===== config.mk =====
export PLATFORM = ihp-sg13g2
export DESIGN_NAME = pbus_cmd_engine
export DESIGN_NICKNAME = d
export VERILOG_FILES = /design/src/rtl/pbus_pkg.sv /design/src/rtl/pbus_stream_fifo.sv /design/src/rtl/pbus_cmd_engine.sv
export SDC_FILE = /design/constraint.sdc
export NUM_CORES = 1
export LEC_CHECK = 0
export BUFFER_PORTS_ARGS = -buffer_cell sg13g2_buf_2
export CAP_MARGIN = 0
export CELL_PAD_IN_SITES_DETAIL_PLACEMENT = 1
export CELL_PAD_IN_SITES_GLOBAL_PLACEMENT = 1
export CORE_UTILIZATION = 49
export DETAILED_ROUTE_END_ITERATION = 8
export PLACE_DENSITY_LB_ADDON = 0.1
export SETUP_SLACK_MARGIN = 0.1
export SYNTH_ARGS = -nofsm -noshare
export SYNTH_HDL_FRONTEND = slang
export SYNTH_HIERARCHICAL = 1
export SYNTH_SLANG_ARGS = --single-unit

===== constraint.sdc =====
create_clock -name clk -period 4.34 [get_ports clk]
set_clock_uncertainty 0.2 [all_clocks]
set_input_delay 0.868 -clock clk [delete_from_list [all_inputs] [get_ports clk]]
set_output_delay 0.868 -clock clk [all_outputs]
set_load 0.01 [all_outputs]

===== src/rtl/pbus_pkg.sv =====
// Shared opcodes, FSM state encoding and status-byte packing for the
// byte-serial register/stream command engine.
package pbus_pkg;

    localparam logic [7:0] OP_WRITE  = 8'h02;
    localparam logic [7:0] OP_READ   = 8'h03;
    localparam logic [7:0] OP_STATUS = 8'h05;
    localparam logic [7:0] OP_STREAM = 8'h80;

    typedef enum logic [2:0] {
        ST_CMD,
        ST_ADDR,
        ST_WDATA,
        ST_RDATA,
        ST_STREAM,
        ST_DROP
    } state_t;

    function automatic logic [7:0] status_byte(input logic ovf, input logic full,
                                               input logic empty, input logic [3:0] lvl);
        return {ovf, full, empty, 1'b0, lvl};
    endfunction

endpackage


===== src/rtl/pbus_stream_fifo.sv =====
// Byte-wide synchronous FIFO for the stream path; a push while full is
// accepted only when a pop completes in the same cycle.
module pbus_stream_fifo #(
    parameter int DEPTH = 4
) (
    input  logic                     clk,
    input  logic                     rst_n,
    input  logic                     push,
    input  logic [7:0]               push_data,
    input  logic                     pop,
    output logic [7:0]               pop_data,
    output logic                     full,
    output logic                     empty,
    output logic [$clog2(DEPTH):0]   level
);
    localparam int AW = $clog2(DEPTH);

    logic [7:0]    mem [DEPTH];
    logic [AW-1:0] wr_ptr;
    logic [AW-1:0] rd_ptr;
    logic [AW:0]   count;
    logic          push_ok;
    logic          pop_ok;

    assign full     = (count == (AW+1)'(DEPTH));
    assign empty    = (count == '0);
    assign pop_ok   = pop && !empty;
    assign push_ok  = push && (!full || pop_ok);
    assign pop_data = mem[rd_ptr];
    assign level    = count;

    always_ff @(posedge clk or negedge rst_n) begin
        if (!rst_n) begin
            wr_ptr <= '0;
            rd_ptr <= '0;
            count  <= '0;
        end else begin
            if (push_ok) wr_ptr <= wr_ptr + AW'(1);
            if (pop_ok)  rd_ptr <= rd_ptr + AW'(1);
            case ({push_ok, pop_ok})
                2'b10:   count <= count + (AW+1)'(1);
                2'b01:   count <= count - (AW+1)'(1);
                default: ;
            endcase
        end
    end

    always_ff @(posedge clk) begin
        if (push_ok) mem[wr_ptr] <= push_data;
    end

endmodule


===== src/rtl/pbus_cmd_engine.sv =====
// Byte-serial command engine: decodes framed commands into register-file
// strobes, streams read-back bytes in bursts, and feeds a stream FIFO.
//
//   state     | meaning
//   ----------+--------------------------------------------------------
//   ST_CMD    | waiting for an opcode byte
//   ST_ADDR   | next byte is the register address (WRITE or READ)
//   ST_WDATA  | collecting write bytes, little-endian
//   ST_RDATA  | driving read-back bytes (register burst or status)
//   ST_STREAM | next byte goes to the stream FIFO
//   ST_DROP   | unknown opcode, ignore bytes until the frame ends
module pbus_cmd_engine
    import pbus_pkg::*;
#(
    parameter int ADDR_W     = 8,
    parameter int DATA_BYTES = 1,
    parameter int FIFO_DEPTH = 4
) (
    input  logic                    clk,
    input  logic                    rst_n,
    input  logic                    ena,
    input  logic                    cs_n,
    input  logic [7:0]              din,
    output logic [7:0]              dout,
    output logic                    dout_valid,
    output logic [ADDR_W-1:0]       reg_addr,
    output logic [8*DATA_BYTES-1:0] reg_wdata,
    output logic                    reg_we,
    output logic                    reg_re,
    input  logic [8*DATA_BYTES-1:0] reg_rdata,
    output logic [7:0]              strm_data,
    output logic                    strm_valid,
    input  logic                    strm_ready,
    output logic                    overflow
);
    localparam int            DW   = 8 * DATA_BYTES;
    localparam int            IW   = (DATA_BYTES > 1) ? $clog2(DATA_BYTES) : 1;
    localparam int            LW   = $clog2(FIFO_DEPTH) + 1;
    localparam logic [IW-1:0] LAST = IW'(DATA_BYTES - 1);

    logic [1:0]    rst_sync;
    logic          run;
    state_t        state;
    state_t        state_nxt;
    logic          accept;
    logic          wr_last;
    logic          rd_load;
    logic          op_read;
    logic          rd_status;
    logic          first;
    logic [IW-1:0] wcnt;
    logic [IW-1:0] byte_idx;
    logic [IW-1:0] cur_idx;
    logic [DW-1:0] wbuf;
    logic [DW-1:0] wword;
    logic [DW-1:0] word;
    logic [DW-1:0] src_word;
    logic [7:0]    rd_byte;
    logic          push;
    logic          pop;
    logic          drop;
    logic          fifo_full;
    logic          fifo_empty;
    logic [LW-1:0] fifo_level;
    logic [3:0]    lvl4;

    // Reset asserts asynchronously; byte acceptance resumes two clocks after release.
    always_ff @(posedge clk or negedge rst_n) begin
        if (!rst_n) rst_sync <= '0;
        else        rst_sync <= {rst_sync[0], 1'b1};
    end
    assign run = rst_sync[1];

    assign accept     = run && ena && !cs_n;
    assign push       = (state == ST_STREAM) && accept;
    assign strm_valid = !fifo_empty;
    assign pop        = strm_valid && strm_ready;
    assign drop       = push && fifo_full && !pop;
    assign lvl4       = 4'(fifo_level);

    always_ff @(posedge clk or negedge rst_n) begin
        if (!rst_n)   state <= ST_CMD;
        else if (!run) state <= ST_CMD;
        else          state <= state_nxt;
    end

    always_comb begin
        state_nxt = state;
        if (cs_n) begin
            state_nxt = ST_CMD;
        end else if (accept) begin
            case (state)
                ST_CMD: begin
                    case (din)
                        OP_WRITE, OP_READ: state_nxt = ST_ADDR;
                        OP_STREAM:         state_nxt = ST_STREAM;
                        OP_STATUS:         state_nxt = ST_RDATA;
                        default:           state_nxt = ST_DROP;
                    endcase
                end
                ST_ADDR:   state_nxt = op_read ? ST_RDATA : ST_WDATA;
                ST_WDATA:  if (wcnt == LAST) state_nxt = ST_CMD;
                ST_STREAM: state_nxt = ST_CMD;
                default:   ;
            endcase
        end
    end

    // The first read-back byte loads unconditionally in the strobe cycle; later ones per accepted byte.
    always_comb begin
        wr_last  = (state == ST_WDATA) && accept && (wcnt == LAST);
        rd_load  = run && !cs_n && (state == ST_RDATA) && (first || ena);
        cur_idx  = reg_re ? '0 : byte_idx;
        src_word = reg_re ? reg_rdata : word;
        rd_byte  = rd_status ? status_byte(overflow, fifo_full, fifo_empty, lvl4)
                             : src_word[{cur_idx, 3'b000} +: 8];
        wword    = wbuf;
        wword[{wcnt, 3'b000} +: 8] = din;
    end

    always_ff @(posedge clk or negedge rst_n) begin
        if (!rst_n) begin
            dout       <= '0;
            dout_valid <= 1'b0;
            reg_addr   <= '0;
            reg_wdata  <= '0;
            reg_we     <= 1'b0;
            reg_re     <= 1'b0;
            overflow   <= 1'b0;
            op_read    <= 1'b0;
            rd_status  <= 1'b0;
            first      <= 1'b0;
            wcnt       <= '0;
            byte_idx   <= '0;
            wbuf       <= '0;
            word       <= '0;
        end else begin
            reg_we <= 1'b0;
            reg_re <= 1'b0;
            if (cs_n) dout_valid <= 1'b0;
            if (accept) begin
                case (state)
                    ST_CMD: begin
                        op_read   <= (din == OP_READ);
                        rd_status <= (din == OP_STATUS);
                        first     <= 1'b1;
                        wcnt      <= '0;
                    end
                    ST_ADDR: begin
                        reg_addr <= din[ADDR_W-1:0];
                        reg_re   <= op_read;
                    end
                    ST_WDATA: begin
                        wbuf <= wword;
                        wcnt <= wr_last ? '0 : wcnt + IW'(1);
                        if (wr_last) begin
                            reg_wdata <= wword;
                            reg_we    <= 1'b1;
                        end
                    end
                    default: ;
                endcase
            end
            if (reg_re) word <= reg_rdata;
            if (rd_load) begin
                dout       <= rd_byte;
                dout_valid <= 1'b1;
                first      <= 1'b0;
                byte_idx   <= (cur_idx == LAST) ? '0 : cur_idx + IW'(1);
                if (!rd_status && (cur_idx == LAST)) begin
                    reg_re   <= 1'b1;
                    reg_addr <= reg_addr + ADDR_W'(1);
                end
            end else if (reg_re) begin
                byte_idx <= '0;
            end
            if (drop)                       overflow <= 1'b1;
            else if (rd_load && rd_status)  overflow <= 1'b0;
        end
    end

    pbus_stream_fifo #(
        .DEPTH (FIFO_DEPTH)
    ) u_fifo (
        .clk       (clk),
        .rst_n     (rst_n),
        .push      (push),
        .push_data (din),
        .pop       (pop),
        .pop_data  (strm_data),
        .full      (fifo_full),
        .empty     (fifo_empty),
        .level     (fifo_level)
    );

endmodule


### Yosys cells after proc, flatten, opt, wreduce, memory -nomap -nowiden

Memories as Yosys holds them, arrays and structs flattened.
Cells that the tools add are included.

| storage, ports and cells | value |
|---|---|
| RAM bits | 32 |
| logic and storage cells | 120 |
| bits in registers | 61 |
| memories | 1 |
| bits of input ports | 21 |
| output and inout port bits | 37 |

Memories:

| memory | words | width | rd ports | clocked after Yosys merged registers in | wr ports | line | source |
|---|---|---|---|---|---|---|---|
| u_fifo.mem | 4 | 8 | 1 | 0 | 1 | pbus_stream_fifo.sv:18 | `logic [7:0] mem [DEPTH];` |

| operators by class | value |
|---|---|
| add/sub/neg operators | 8 |
| equal/unequal tests | 14 |
| bitwise operators | 2 |
| mux-type cells | 36 |
| shift-type cells | 3 |
| reductions and logical operators | 37 |

Operators with widths:

| cell | count |
|---|---|
| 2-to-1 mux 8 bit | 6 |
| 2-to-1 mux 1 bit | 21 |
| equality test 8 x 2 -> 1 bit (second input constant) | 2 |
| logical AND 1 bit | 15 |
| 2-to-1 mux 3 bit | 4 |
| case mux 3 bit (4 select lines) | 1 |
| nonzero test 2 bit | 6 |
| case mux 3 bit (3 select lines) | 1 |
| adder 8 x 1 -> 8 bit (second input constant) | 1 |
| bitwise mux 8 bit | 1 |
| equality test 8 x 3 -> 1 bit (second input constant) | 1 |
| equality test 8 bit (second input constant) | 1 |
| AND reduction 2 bit | 4 |
| variable shift 8 x 6 -> 8 bit (first input constant) | 1 |
| indexed part select 8 x 5 -> 8 bit | 1 |
| indexed part select 8 x 6 -> 8 bit | 1 |
| equality test 3 x 2 -> 1 bit (second input constant) | 2 |
| equality test 3 bit (second input constant) | 2 |
| zero test 3 bit | 2 |
| inequality test 6 x 2 -> 1 bit (second input constant) | 1 |
| negator 4 -> 6 bit | 1 |
| case mux 3 bit (2 select lines) | 1 |
| AND reduction 3 bit | 2 |
| zero test 1 bit | 5 |
| 13 further kinds | 17 |

### Logic depth before layout (Yosys ltp)

Gate-level depths: netlist of the first run.

| depth | value |
|---|---|
| word-level depth | 8 |
| depth in mapped cells | 8 |
| mapped depth without buffers | 6 |

### Cells and area by module

Netlist of the first run, hierarchy kept.

By module, submodules not included:

| module | times used | area an instance (µm²) | cells each | sequential area each (µm²) |
|---|---|---|---|---|
| pbus_cmd_engine | 1 | 3996.9 | 214 | 2253.5 |
| pbus_stream_fifo | 1 | 3314.9 | 127 | 1910.6 |

### Worst setup path after synthesis of the first run

OpenSTA, ideal clock, no wires.

| timing | value |
|---|---|
| path type | input-to-reg |
| start point | in cs_n |
| end point | mem u_fifo.mem[1][0] |
| arrival time | 1.789 ns |
| data required time | 4.018 ns |
| library setup time | 0.122 ns |
| setup slack | 2.229 ns |
| stages | 7 |
| path buffers | 1 |
| path through | nand2b_2 nor4_1 nand2_1 a21oi_2 nor2b_2 buf_8 mux2_1 |

| on the way | value |
|---|---|
| cells in the longest elaborated chain, start to end | 6 |

Ends and longest elaborated chain:

| item | line | source |
|---|---|---|
| start: declaration | pbus_cmd_engine.sv:22 | `input logic cs_n,` |
| zero test 1 bit | pbus_cmd_engine.sv:74 | `assign accept = run && ena && !cs_n;` |
| logical AND 1 bit | pbus_cmd_engine.sv:74 |  |
| logical AND 1 bit | pbus_cmd_engine.sv:75 | `assign push = (state == ST_STREAM) && accept;` |
| named net push | pbus_cmd_engine.sv:59 | `logic push;` |
| logical AND 1 bit | pbus_stream_fifo.sv:28 | `assign push_ok = push && (!full \|\| pop_ok);` |
| 2-to-1 mux 1 bit | pbus_stream_fifo.sv:49 | `if (push_ok) mem[wr_ptr] <= push_data;` |
| 2-to-1 mux 1 bit (implied by the code) | pbus_stream_fifo.sv:49 |  |
| end: declaration | pbus_stream_fifo.sv:18 |  |

The timed path passes the listed nets, and every way through them passes these cells.

### Worst setup path after layout of the first run

| timing | value |
|---|---|
| start point | reg u_fifo.rd_ptr[0] |
| end point | out strm_data[4] |

| on the way | value |
|---|---|
| cells in the longest elaborated chain, start to end | 1 |

Ends and longest elaborated chain:

| item | line | source |
|---|---|---|
| start: declaration | pbus_stream_fifo.sv:20 | `logic [AW-1:0] rd_ptr;` |
| start signal: assignment | pbus_stream_fifo.sv:39 | `if (pop_ok) rd_ptr <= rd_ptr + AW'(1);` |
| memory (4 x 8 bit) | - |  |
| end: declaration | pbus_cmd_engine.sv:31 | `output logic [7:0] strm_data,` |

No other way between the ends.

==> qor.yml, run 1 <==
floorplanning:
  core_um2: 14200
  start_util: 0.514
  rows: 31
  die_w_um: 157
  die-area_um2: 24700
  die_h_um: 157
  taps: 0
  io_pins: 58
finish:
  seq_area_um2: 4160
  final_cell_mix: "85 x dfrbpq_1, 57 x buf_2, 47 x mux2_1"
  finish.net_count: 475
  final_common_cell: "dfrbpq_1"
  diodes: 0
  areaGrowthSynthToFinish_pct: 14.8
  multiInputGateArea_um2: 2750
  fillCellCount: 880
  layout-drive-gt1-share: 0.192
timing:
  drv_fanout: 1
  fmax_ghz: 0.417
  tightest_slew_ns: 0.478
  slew_headroom: 0.809
  hold_viol_final: 0
  drv_slew: 0
  rsz0062_at_grt: "false"
  period_share: 0.552
  period_minus_slack_ns: 2.40
  setup_viol: 0
  final.setup.tns_ns: 0
global_routing:
  grt_pass1_vias: 3120
  grt-busiest-layer: "Metal2"
  use_metal4: 0
  antenna_found_initial: 0
  grt_pass1_wl_um: 21200
  gr-usage-metal3: 0.119
  grt_overflow: 0
  track_usage: 0.0773
  grt_max_degree: 17
  use_metal2: 0.199
clock_network:
  clock_sink_count: 85
  root_buffer: "buf_4"
  cts_setup_buffers: 0
  clkLatencyLatePin_ns: 0.33
  cts.htree.levels: 4
  cts_made_buffers: 17
  cts-resized-gates: 0
  postCtsHoldBufs: 0
  cts_buffer_depth: 2
  cts_tree: "built"
  path_clk_slew_ns: 0.03
worst_setup_path:
  worstPathRequired_ns: 3.27
  cp.arrival_ns: 1.33
  crit_type: "flop to primary output"
  crit_path_start_kind: "flop"
  crit_slowest_cell: "buf_1"
  max_stage_delay_ns: 0.36
  cp_cell_sequence: "buf_1, mux4_1, buf_2"
  crit_fanout: 8
  crit_path_end_kind: "primary output"
drt:
  routed_wl_um: 13400
  viasPerCell: 6.16
  dr_total_vias: 2850
  route.detailed.drc: 0
  ant_nets: 0
  dr.pass1.iters: 4
  post_drt_wl_per_cell_um: 28.9
  drt_iter0_markers: 136
synthesis:
  synthesis.area_um2: 7310
  ys_warn_count: 4
  netlist.area_leader.share: 0.569
  ys.flop_type: "dfrbpq_1"
  synthCells: 341
  synth_cell_types: 40
  yosysTopAreaCell: "dfrbpq_1"
  ys_ff_latch: 85
  synth_area_leaders: "dfrbpq_1 57%, mux2_1 12%, mux4_1 4.2%, o21ai_1 4.0%, nand2_1 2.3%"
  yosysSeqAreaShare: 0.569
  syn_avg_cell_area_um2: 21.4
place:
  io_buffers: 57
  dp_hpwl_um: 10100
  place.gp.congestion: 0.469
outcome:
  violations: "max-fanout violations"
  status: "complete, but fails checks"
worst_hold_path:
  hp-class: "flop to flop"
run:
  max_cap_viol_count: 0
pwr:
  p_per_area_nw_per_um2: 229
  p_total_mw: 1.93
  ir_drop_mv: 4.34
  p_leak_nw: 367
## metrics by stage
step,cell area [um^2],utilization,worst slack (ns),hold slack (ns),instances
3_3_place_gp,7950,0.558,1.82,-0.0160,435
2_1_floorplan,7540,-,2.23,-0.0164,372
5_1_grt,8400,0.590,1.84,0.0112,463
6_report,8400,0.590,1.94,0.00116,463
3_5_place_dp,7950,0.558,1.72,-0.00682,435
4_1_cts,8400,0.590,1.92,0.00139,463
## flip-flops by register name (all words and copies together), names as in the netlist, 2 cells and up
register,count
reg_addr,8
state,3
u_fifo/rd_ptr,2
word,8
rst_sync,2
u_fifo/level,3
reg_wdata,8
u_fifo/mem,32
dout,8
u_fifo/wr_ptr,2
## layout make-up
class / count / area share
clock buffers: 17 / 0.0467
repair buffers: 81 / 0.0823
inverters: 19 / 0.0123
tie cells: 33 / 0.0285
clock inverters: 11 / 0.00713
flip-flops and latches: 85 / 0.496
multi-input cells: 217 / 0.327
## cell families after synthesis
kind of cell,Yosys count,synth area share
compound gates,60,0.0806
xor+xnor,5,0.00993
buf+inv,37,0.0529
flops,85,0.569
mux,55,0.158
other cells,2,0.00199
simple gates,97,0.127
## metal layers
metal	vias up	wire, um
Metal5	-	0
Metal4	0	106
Metal3	26	5810
Metal2	1344	7470
Metal1	1480	-
## power breakdown
part,internal [mW],total (mW),switching (mW)
combinational,0.145,0.255,0.110
clock,0.286,0.495,0.209
sequential,1.14,1.18,0.0342
total,1.57,1.93,0.353
## worst max-delay path, delay by kind of cell (launching register included)
kind     cells  cell delay (ns)
flops        1             0.20
buf+inv      2             0.45
mux          1             0.33
## path summary, 6_finish.rpt
| path | start | endpoint | slack, ns | cells past startpoint |
|---|---|---|---|---|
| worst max-delay path | u_fifo/rd_ptr[0]$_DFFE_PN0P_ | strm_data[4] | 1.94 | 3 |
| worst min-delay path | rst_sync[0]$_DFF_PN0_ | rst_sync[1]$_DFF_PN0_ | 0.001 | 0 |
| worst max register to register | state[0]$_DFFE_PN0P_ | u_fifo/mem[0][6]$_DFFE_PP_ | 2.45 | 4 |
| worst min register to register | rst_sync[0]$_DFF_PN0_ | rst_sync[1]$_DFF_PN0_ | 0.001 | 0 |
| max in group asynchronous | rst_n | reg_addr[7]$_DFF_PN0_ | 2.46 | 5 |
| min in group asynchronous | rst_n | word[0]$_DFF_PN0_ | 0.54 | 1 |
## Yosys cell counts, types with 5 or more instances
| library cell | n |
|---|---|
| nand2b_1 | 13 |
| nand3_1 | 5 |
| nor2_1 | 14 |
| a21oi_1 | 14 |
| nor2b_1 | 6 |
| buf_4 | 6 |
| nor3_1 | 6 |
| o21ai_1 | 32 |
| nand2_1 | 23 |
| dfrbpq_1 | 85 |
| a22oi_1 | 7 |
| mux2_1 | 47 |
| mux4_1 | 8 |
| inv_1 | 19 |
Power figures use the tool's default switching activity.
==> run 2, diff against run 1 <==
--- a/config.mk
+++ b/config.mk
@@ -5,11 +5,12 @@
 export SDC_FILE = /design/constraint.sdc
 export NUM_CORES = 1
 export LEC_CHECK = 0
+export ABC_AREA = 1
 export BUFFER_PORTS_ARGS = -buffer_cell sg13g2_buf_2
 export CAP_MARGIN = 0
 export CELL_PAD_IN_SITES_DETAIL_PLACEMENT = 1
 export CELL_PAD_IN_SITES_GLOBAL_PLACEMENT = 1
-export CORE_UTILIZATION = 49
+export CORE_UTILIZATION = 45
 export DETAILED_ROUTE_END_ITERATION = 8
 export PLACE_DENSITY_LB_ADDON = 0.1
 export SETUP_SLACK_MARGIN = 0.1
==> constraint.sdc (replaced) <==
create_clock -name clk -period 2.45 [get_ports clk]
set_clock_uncertainty 0.2 [all_clocks]
set_input_delay 0.49 -clock clk [delete_from_list [all_inputs] [get_ports clk]]
set_output_delay 0.49 -clock clk [all_outputs]
set_load 0.01 [all_outputs]
==> qor.yml, run 2 <==
outcome:
  status: "complete, but fails checks"
  violations: "max-fanout violations"
pwr:
  p_per_area_nw_per_um2: 446  # +94%
  p_leak_nw: 446  # +21%
  p_total_mw: 3.78  # +96%
  ir_drop_mv: 6.23  # +43%
worst_setup_path:
  reg2reg_from: "u_fifo/level[0]$_DFFE_PN0P_"
  crit_fanout: 8  # unchanged
  crit_type: "flop to primary output"
  crit_path_start_kind: "flop"
  r2r_cells: 13  # +9
  worstPathRequired_ns: 1.76  # -1.51 ns
  worstReg2RegEnd: "u_fifo/mem[2][4]$_DFFE_PP_"
  cp.arrival_ns: 1.24  # -0.09 ns
  crit_path_end_kind: "primary output"
  r2r_slack_ns: 0.70  # -1.75 ns
clock_network:
  root_buffer: "buf_4"
  postCtsHoldBufs: 0  # unchanged
  cts_setup_buffers: 0  # unchanged
  cts_buffer_depth: 2  # unchanged
  cts_made_buffers: 17  # unchanged
  clkLatencyLatePin_ns: 0.34  # about the same
  clock_sink_count: 85  # unchanged
  path_clk_slew_ns: 0.04  # about the same
  cts_tree: "built"
  cts.htree.levels: 4  # unchanged
  cts-resized-gates: 0  # unchanged
global_routing:
  grt_overflow: 0  # unchanged
  antenna_found_initial: 0  # unchanged
  grt_pass1_vias: 3534  # +13%
  grt_pass1_wl_um: 22500  # +5.8%
  track_usage: 0.0754  # -0.00196
  grt_max_degree: 17  # unchanged
drt:
  dr_wl_metal3_um: 6210  # +6.9%
  routed_wl_um: 13800  # +3.3%
  drt_iter0_markers: 138  # +1.5%
  dr_total_vias: 3181  # +12%
  top_layer_used: "Metal5"
  dr.pass1.iters: 4  # unchanged
  ant_nets: 0  # unchanged
  viasPerCell: 5.52  # -10%
  post_drt_wl_per_cell_um: 24.0  # -17%
  routedLengthmetal2_um: 7470  # about the same
  wl_metal4_um: 139  # +31%
  route.detailed.drc: 0  # unchanged
synthesis:
  synth_cell_types: 29  # -28%
  ys_top_cells_by_count: "85 x dfrbpq_1, 81 x nand2_1, 56 x inv_1"
  synthCells: 446  # +31%
  yosysSeqAreaShare: 0.574  # +0.00414
  synthesis.area_um2: 7260  # -0.72%
  ys_ff_latch: 85  # unchanged
  ys.flop_type: "dfrbpq_1"
  ys_warn_count: 4  # unchanged
  syn_avg_cell_area_um2: 16.3  # -24%
  yosysTopAreaCell: "dfrbpq_1"
  synth_most_common_cell: "dfrbpq_1"
  synth_area_leaders: "dfrbpq_1 57%, nand2_1 8.1%, o21ai_1 6.6%, a21oi_1 4.4%, inv_1 4.2%"
  netlist.area_leader.share: 0.574  # +0.00414
finish:
  top_register: "u_fifo/mem"
  final_common_cell: "dfrbpq_1"
  diodes: 0  # unchanged
  final_cell_mix: "85 x dfrbpq_1, 81 x nand2_1, 67 x inv_1"
  fillCellCount: 1066  # +21%
  areaGrowthSynthToFinish_pct: 16.7
  layout-drive-gt1-share: 0.156  # -0.0360
  largest_reg_flops: 32  # unchanged
  finish.net_count: 588  # +24%
place:
  place.gp.congestion: 0.493  # +5.1%
  dp_hpwl_um: 10700  # +6.0%
  io_buffers: 57  # unchanged
worst_hold_path:
  hp-start: "rst_sync[0]$_DFF_PN0_"
  whs_endpoint: "rst_sync[1]$_DFF_PN0_"
  min_path_cells: 0  # unchanged
  hp-class: "flop to flop"
floorplanning:
  rows: 33  # +6.5%
  die_h_um: 162  # +3.1%
  taps: 0  # unchanged
  core_um2: 15800  # +11%
  die-area_um2: 26200  # +6.3%
  die_w_um: 162  # +3.1%
  start_util: 0.459  # -0.0546
  io_pins: 58  # unchanged
timing:
  slew_headroom: 0.879  # +0.0695
  period_share: 0.788
  drv_fanout: 1  # unchanged
  hold_viol_final: 0  # unchanged
  fmax_ghz: 0.518
  tightest_slew_ns: 0.304  # -0.174 ns
  rsz0062_at_grt: "false"
  period_minus_slack_ns: 1.93
  final.setup.tns_ns: 0  # unchanged
  drv_slew: 0  # unchanged
  holdWs_ns: 0.00285  # +0.00169 ns
  setup_viol: 0  # unchanged
run:
  max_cap_viol_count: 0  # unchanged
-- run 2: cell types whose count changed after synthesis, moves of 5 or more --
cell,delta
nand2_2,+5
nand2_1,+58
nor2_1,+16
mux4_1,-8
inv_1,+37
nand3_1,+17
a22oi_1,+5
xnor2_1,+5
mux2_1,-40
o21ai_1,+21
a21oi_1,+21
-- run 2: critical path, cell delays in order (launching register included) --
cell      delay [ns]
dfrbpq_1        0.23
buf_1           0.16
buf_1           0.19
a21oi_1         0.10
a22oi_1         0.11
buf_2           0.11
-- run 2: final cells by class --
| cell class | count | area (um^2) | area share |
|---|---|---|---|
| clock buffer | 17 | 392 | 0.0463 |
| sequential | 85 | 4160 | 0.492 |
| clock inverter | 11 | 59.9 | 0.00707 |
| inverter | 57 | 312 | 0.0368 |
| timing repair buffer | 85 | 720 | 0.0850 |
| tie | 33 | 240 | 0.0283 |
| multi-input combinational | 288 | 2580 | 0.305 |
-- run 2: worst max path at each step --
stage,from,end,depth (start not counted)
2_1_floorplan,cs_n,u_fifo/mem[1][0]$_DFFE_PP_,8
3_3_place_gp,cs_n,u_fifo/mem[2][4]$_DFFE_PP_,9
3_5_place_dp,cs_n,u_fifo/mem[0][4]$_DFFE_PP_,9
4_1_cts,u_fifo/rd_ptr[0]$_DFFE_PN0P_,strm_data[3],5
5_1_grt,u_fifo/rd_ptr[0]$_DFFE_PN0P_,strm_data[3],5
6_report,u_fifo/rd_ptr[0]$_DFFE_PN0P_,strm_data[3],5
-- run 2: routing by layer --
layer / global-route usage / up-vias
Metal5: 0 / -
Metal3: 0.122 / 33
Metal4: 0 / 4
Metal2: 0.186 / 1413
Metal1: - / 1731
-- run 2: cell families after synthesis --
group | Yosys count | synth area share
other | 2 | 0.00200
flip-flops | 85 | 0.574
AO/OA/AOI/OAI | 100 | 0.128
AND/OR/NAND/NOR | 173 | 0.194
multiplexers | 7 | 0.0175
XOR/XNOR | 8 | 0.0160
buffers and inverters | 71 | 0.0685
-- run 2: power breakdown --
part	switching, mW	internal [mW]
registers	0.109	2.18
clock network	0.375	0.506
logic	0.360	0.252
-- run 2: through the flow --
| step | setup slack, ns | area [um^2] | utilization | instances |
|---|---|---|---|---|
| detailed placement | 0.486 | 8020 | 0.507 | 548 |
| global placement | 0.555 | 8020 | 0.507 | 548 |
| floorplan | 0.782 | 7480 | - | 477 |
| finish | 0.520 | 8470 | 0.536 | 576 |
| CTS | 0.495 | 8470 | 0.536 | 576 |
| global route | 0.386 | 8470 | 0.536 | 576 |
==> run 3, diff against run 2 <==
--- a/config.mk
+++ b/config.mk
@@ -10,7 +10,7 @@
 export CAP_MARGIN = 0
 export CELL_PAD_IN_SITES_DETAIL_PLACEMENT = 1
 export CELL_PAD_IN_SITES_GLOBAL_PLACEMENT = 1
-export CORE_UTILIZATION = 45
+export CORE_UTILIZATION = 41
 export DETAILED_ROUTE_END_ITERATION = 8
 export PLACE_DENSITY_LB_ADDON = 0.1
 export SETUP_SLACK_MARGIN = 0.1
==> constraint.sdc (replaced) <==
create_clock -name clk -period 1.6 [get_ports clk]
set_clock_uncertainty 0.2 [all_clocks]
set_input_delay 0.32 -clock clk [delete_from_list [all_inputs] [get_ports clk]]
set_output_delay 0.32 -clock clk [all_outputs]
set_load 0.01 [all_outputs]
==> qor.yml, run 3 (synthesized netlist as in run 2, its figures left out) <==
pwr:
  p_leak_nw: 479  # +7.4%
  p_total_mw: 6.16  # +63%
  ir_drop_mv: 9.34  # +50%
  internal_power_mw: 4.74  # +62%
  comb_power_share: 0.210  # +0.048
  switchingPower_mw: 1.42  # +68%
  power_frac_clock: 0.219  # -0.014
  p_per_area_nw_per_um2: 671  # +51%
  swShare: 0.231  # +0.00717
  seqPwrFrac: 0.571  # -0.034
timing:
  fmax_ghz: 0.660
  period_share: 0.947
  rsz0062_at_grt: "true"
  tightest_slew_ns: 0.273  # -0.0306 ns
  slew_headroom: 0.891  # +0.0122
  period_minus_slack_ns: 1.51
  setup_viol: 0  # unchanged
  drv_fanout: 1  # unchanged
  drv_slew: 0  # unchanged
  hold_viol_final: 0  # unchanged
  final.setup.tns_ns: 0  # unchanged
drt:
  dr.pass1.iters: 4  # unchanged
  ant_nets: 0  # unchanged
  routed_wl_um: 14800  # +7.0%
  drt_iter0_markers: 106  # -23%
  route.detailed.drc: 0  # unchanged
  viasPerCell: 5.45  # -1.3%
  dr_total_vias: 3352  # +5.4%
  post_drt_wl_per_cell_um: 24.1  # +0.17%
floorplanning:
  taps: 0  # unchanged
  start_util: 0.426  # -0.0329
  io_pins: 58  # unchanged
  die_w_um: 168  # +3.7%
  core_um2: 17000  # +7.7%
  rows: 34  # +3.0%
  die-area_um2: 28200  # +7.6%
  die_h_um: 168  # +3.7%
finish:
  stdcell_count: 615  # +6.8%
  largest_reg_flops: 32  # unchanged
  finish.net_count: 627  # +6.6%
  diodes: 0  # unchanged
  final_cell_mix: "80 x dfrbpq_1, 77 x nand2_1, 67 x buf_2"
  final_common_cell: "dfrbpq_1"
  layout-drive-gt1-share: 0.228  # +0.0714
  areaGrowthSynthToFinish_pct: 26.4
  top_register: "u_fifo/mem"
  fillCellCount: 1179  # +11%
global_routing:
  grt_pass1_vias: 3634  # +2.8%
  grt_overflow: 0  # unchanged
  track_usage: 0.0740  # -0.00137
  grt_max_degree: 17  # unchanged
  grt_pass1_wl_um: 23800  # +5.9%
  antenna_found_initial: 0  # unchanged
worst_setup_path:
  r2r_cells: 9  # -4
  r2r_slack_ns: 0.21  # -0.49 ns
  reg2reg_from: "rst_sync[1]$_DFF_PN0_"
  crit_type: "flop to primary output"
  cp.arrival_ns: 0.99  # -0.25 ns
  crit_path_start_kind: "flop"
  crit_path_end_kind: "primary output"
  crit_fanout: 8  # unchanged
  critical_path.startpoint: "u_fifo/rd_ptr[0]$_DFFE_PN0P_"
  worstReg2RegEnd: "dout[0]$_DFFE_PN0P_"
  worstPathRequired_ns: 1.08  # -0.68 ns
place:
  io_buffers: 57  # unchanged
  place.gp.congestion: 0.494  # about the same
  dp_hpwl_um: 11200  # +4.6%
  dpl.cell_count: 560  # +2.2%
run:
  max_cap_viol_count: 0  # unchanged
worst_hold_path:
  hp-start: "din[2]"
  whs_endpoint: "reg_wdata[2]$_DFFE_PN0P_"
  min_path_cells: 3  # +3
  hp-class: "primary input to flop"
clock_network:
  cts.htree.levels: 4  # unchanged
  path_clk_slew_ns: 0.03  # about the same
  root_buffer: "buf_4"
  clkLatencyLatePin_ns: 0.34  # about the same
  clock_sink_count: 85  # unchanged
  cts_tree: "built"
  cts_buffer_depth: 2  # unchanged
  cts_made_buffers: 17  # unchanged
outcome:
  status: "complete, but fails checks"
  violations: "max-fanout violations"
==> run 3: cell types whose count changed in the layout (fill, tap and decap cells not counted), moves of 4 or more <==
cell           change
inv_2              +5
a21oi_2           +10
dfrbpq_2           +5
nand2_2            +4
dfrbpq_1           -5
buf_4              +6
buf_8              +5
buf_2             +10
dlygate4sd3_1     +15
a21oi_1           -10
nand2_1            -4
inv_1              -7
==> run 3: worst max-delay path by stage <==
stage | end | slack [ns] | cells after the start
6_report | strm_data[5] | 0.09 | 5
5_1_grt | strm_data[6] | 0.008 | 4
4_1_cts | strm_data[1] | 0.06 | 5
3_5_place_dp | dout[7]$_DFFE_PN0P_ | 0.008 | 9
3_3_place_gp | dout[0]$_DFFE_PN0P_ | 0.02 | 10
2_1_floorplan | u_fifo/mem[1][0]$_DFFE_PP_ | 0.10 | 8
==> run 3: routing by layer <==
| metal | share of wire | track usage | wire, um | vias to the layer above |
|---|---|---|---|---|
| Metal5 | 0 | 0 | 0 | - |
| Metal4 | 0.0067 | 0 | 99 | 0 |
| Metal3 | 0.45 | 0.119 | 6620 | 28 |
| Metal2 | 0.55 | 0.185 | 8080 | 1510 |
| Metal1 | - | - | - | 1814 |
==> run 3: layout make-up <==
type,count,area [um^2],area share
multi-input cells,288,2660,0.290
inverters,57,332,0.0362
flip-flops and latches,85,4170,0.455
clock inverters,11,59.9,0.00652
tie cells,33,240,0.0261
repair buffers,124,1320,0.144
clock buffers,17,392,0.0427
==> run 3: worst max-delay path: stages (launching register included) <==
cell,delay [ns]
dfrbpq_2,0.21
buf_8,0.10
buf_16,0.08
a21oi_1,0.06
a22oi_1,0.10
buf_2,0.11
==> run 3: power groups by stage <==
stage	Sequential [mW]	Clock (mW)	Combinational [mW]
after CTS	3.50	1.38	1.19
after detailed placement	3.51	0	1.02
after floorplan	3.48	0	0.618
after global routing	3.55	1.47	1.45
final	3.52	1.35	1.30
after global placement	3.51	0	0.986
==> run 3: what timing repair did <==
item / 4_1_cts / 5_1_grt
hold endpoints to repair: 13 / 2
setup endpoints to repair: 13 / 58
pin swaps: 7 / 16
cloned: 0 / 0
setup buffers: 2 / 10
hold buffers: 13 / 2
resized for setup: 23 / 33
==> run 3: stage by stage <==
step	setup slack (ns)	instance area [um^2]	hold slack, ns	util
2_1_floorplan	0.102	7480	-0.0164	-
3_3_place_gp	0.0243	8140	-0.0148	0.478
3_5_place_dp	0.00814	8140	-0.0137	0.478
4_1_cts	0.0646	8940	0.00253	0.525
5_1_grt	0.00803	9180	0.00510	0.539
6_report	0.0852	9180	0.0149	0.539
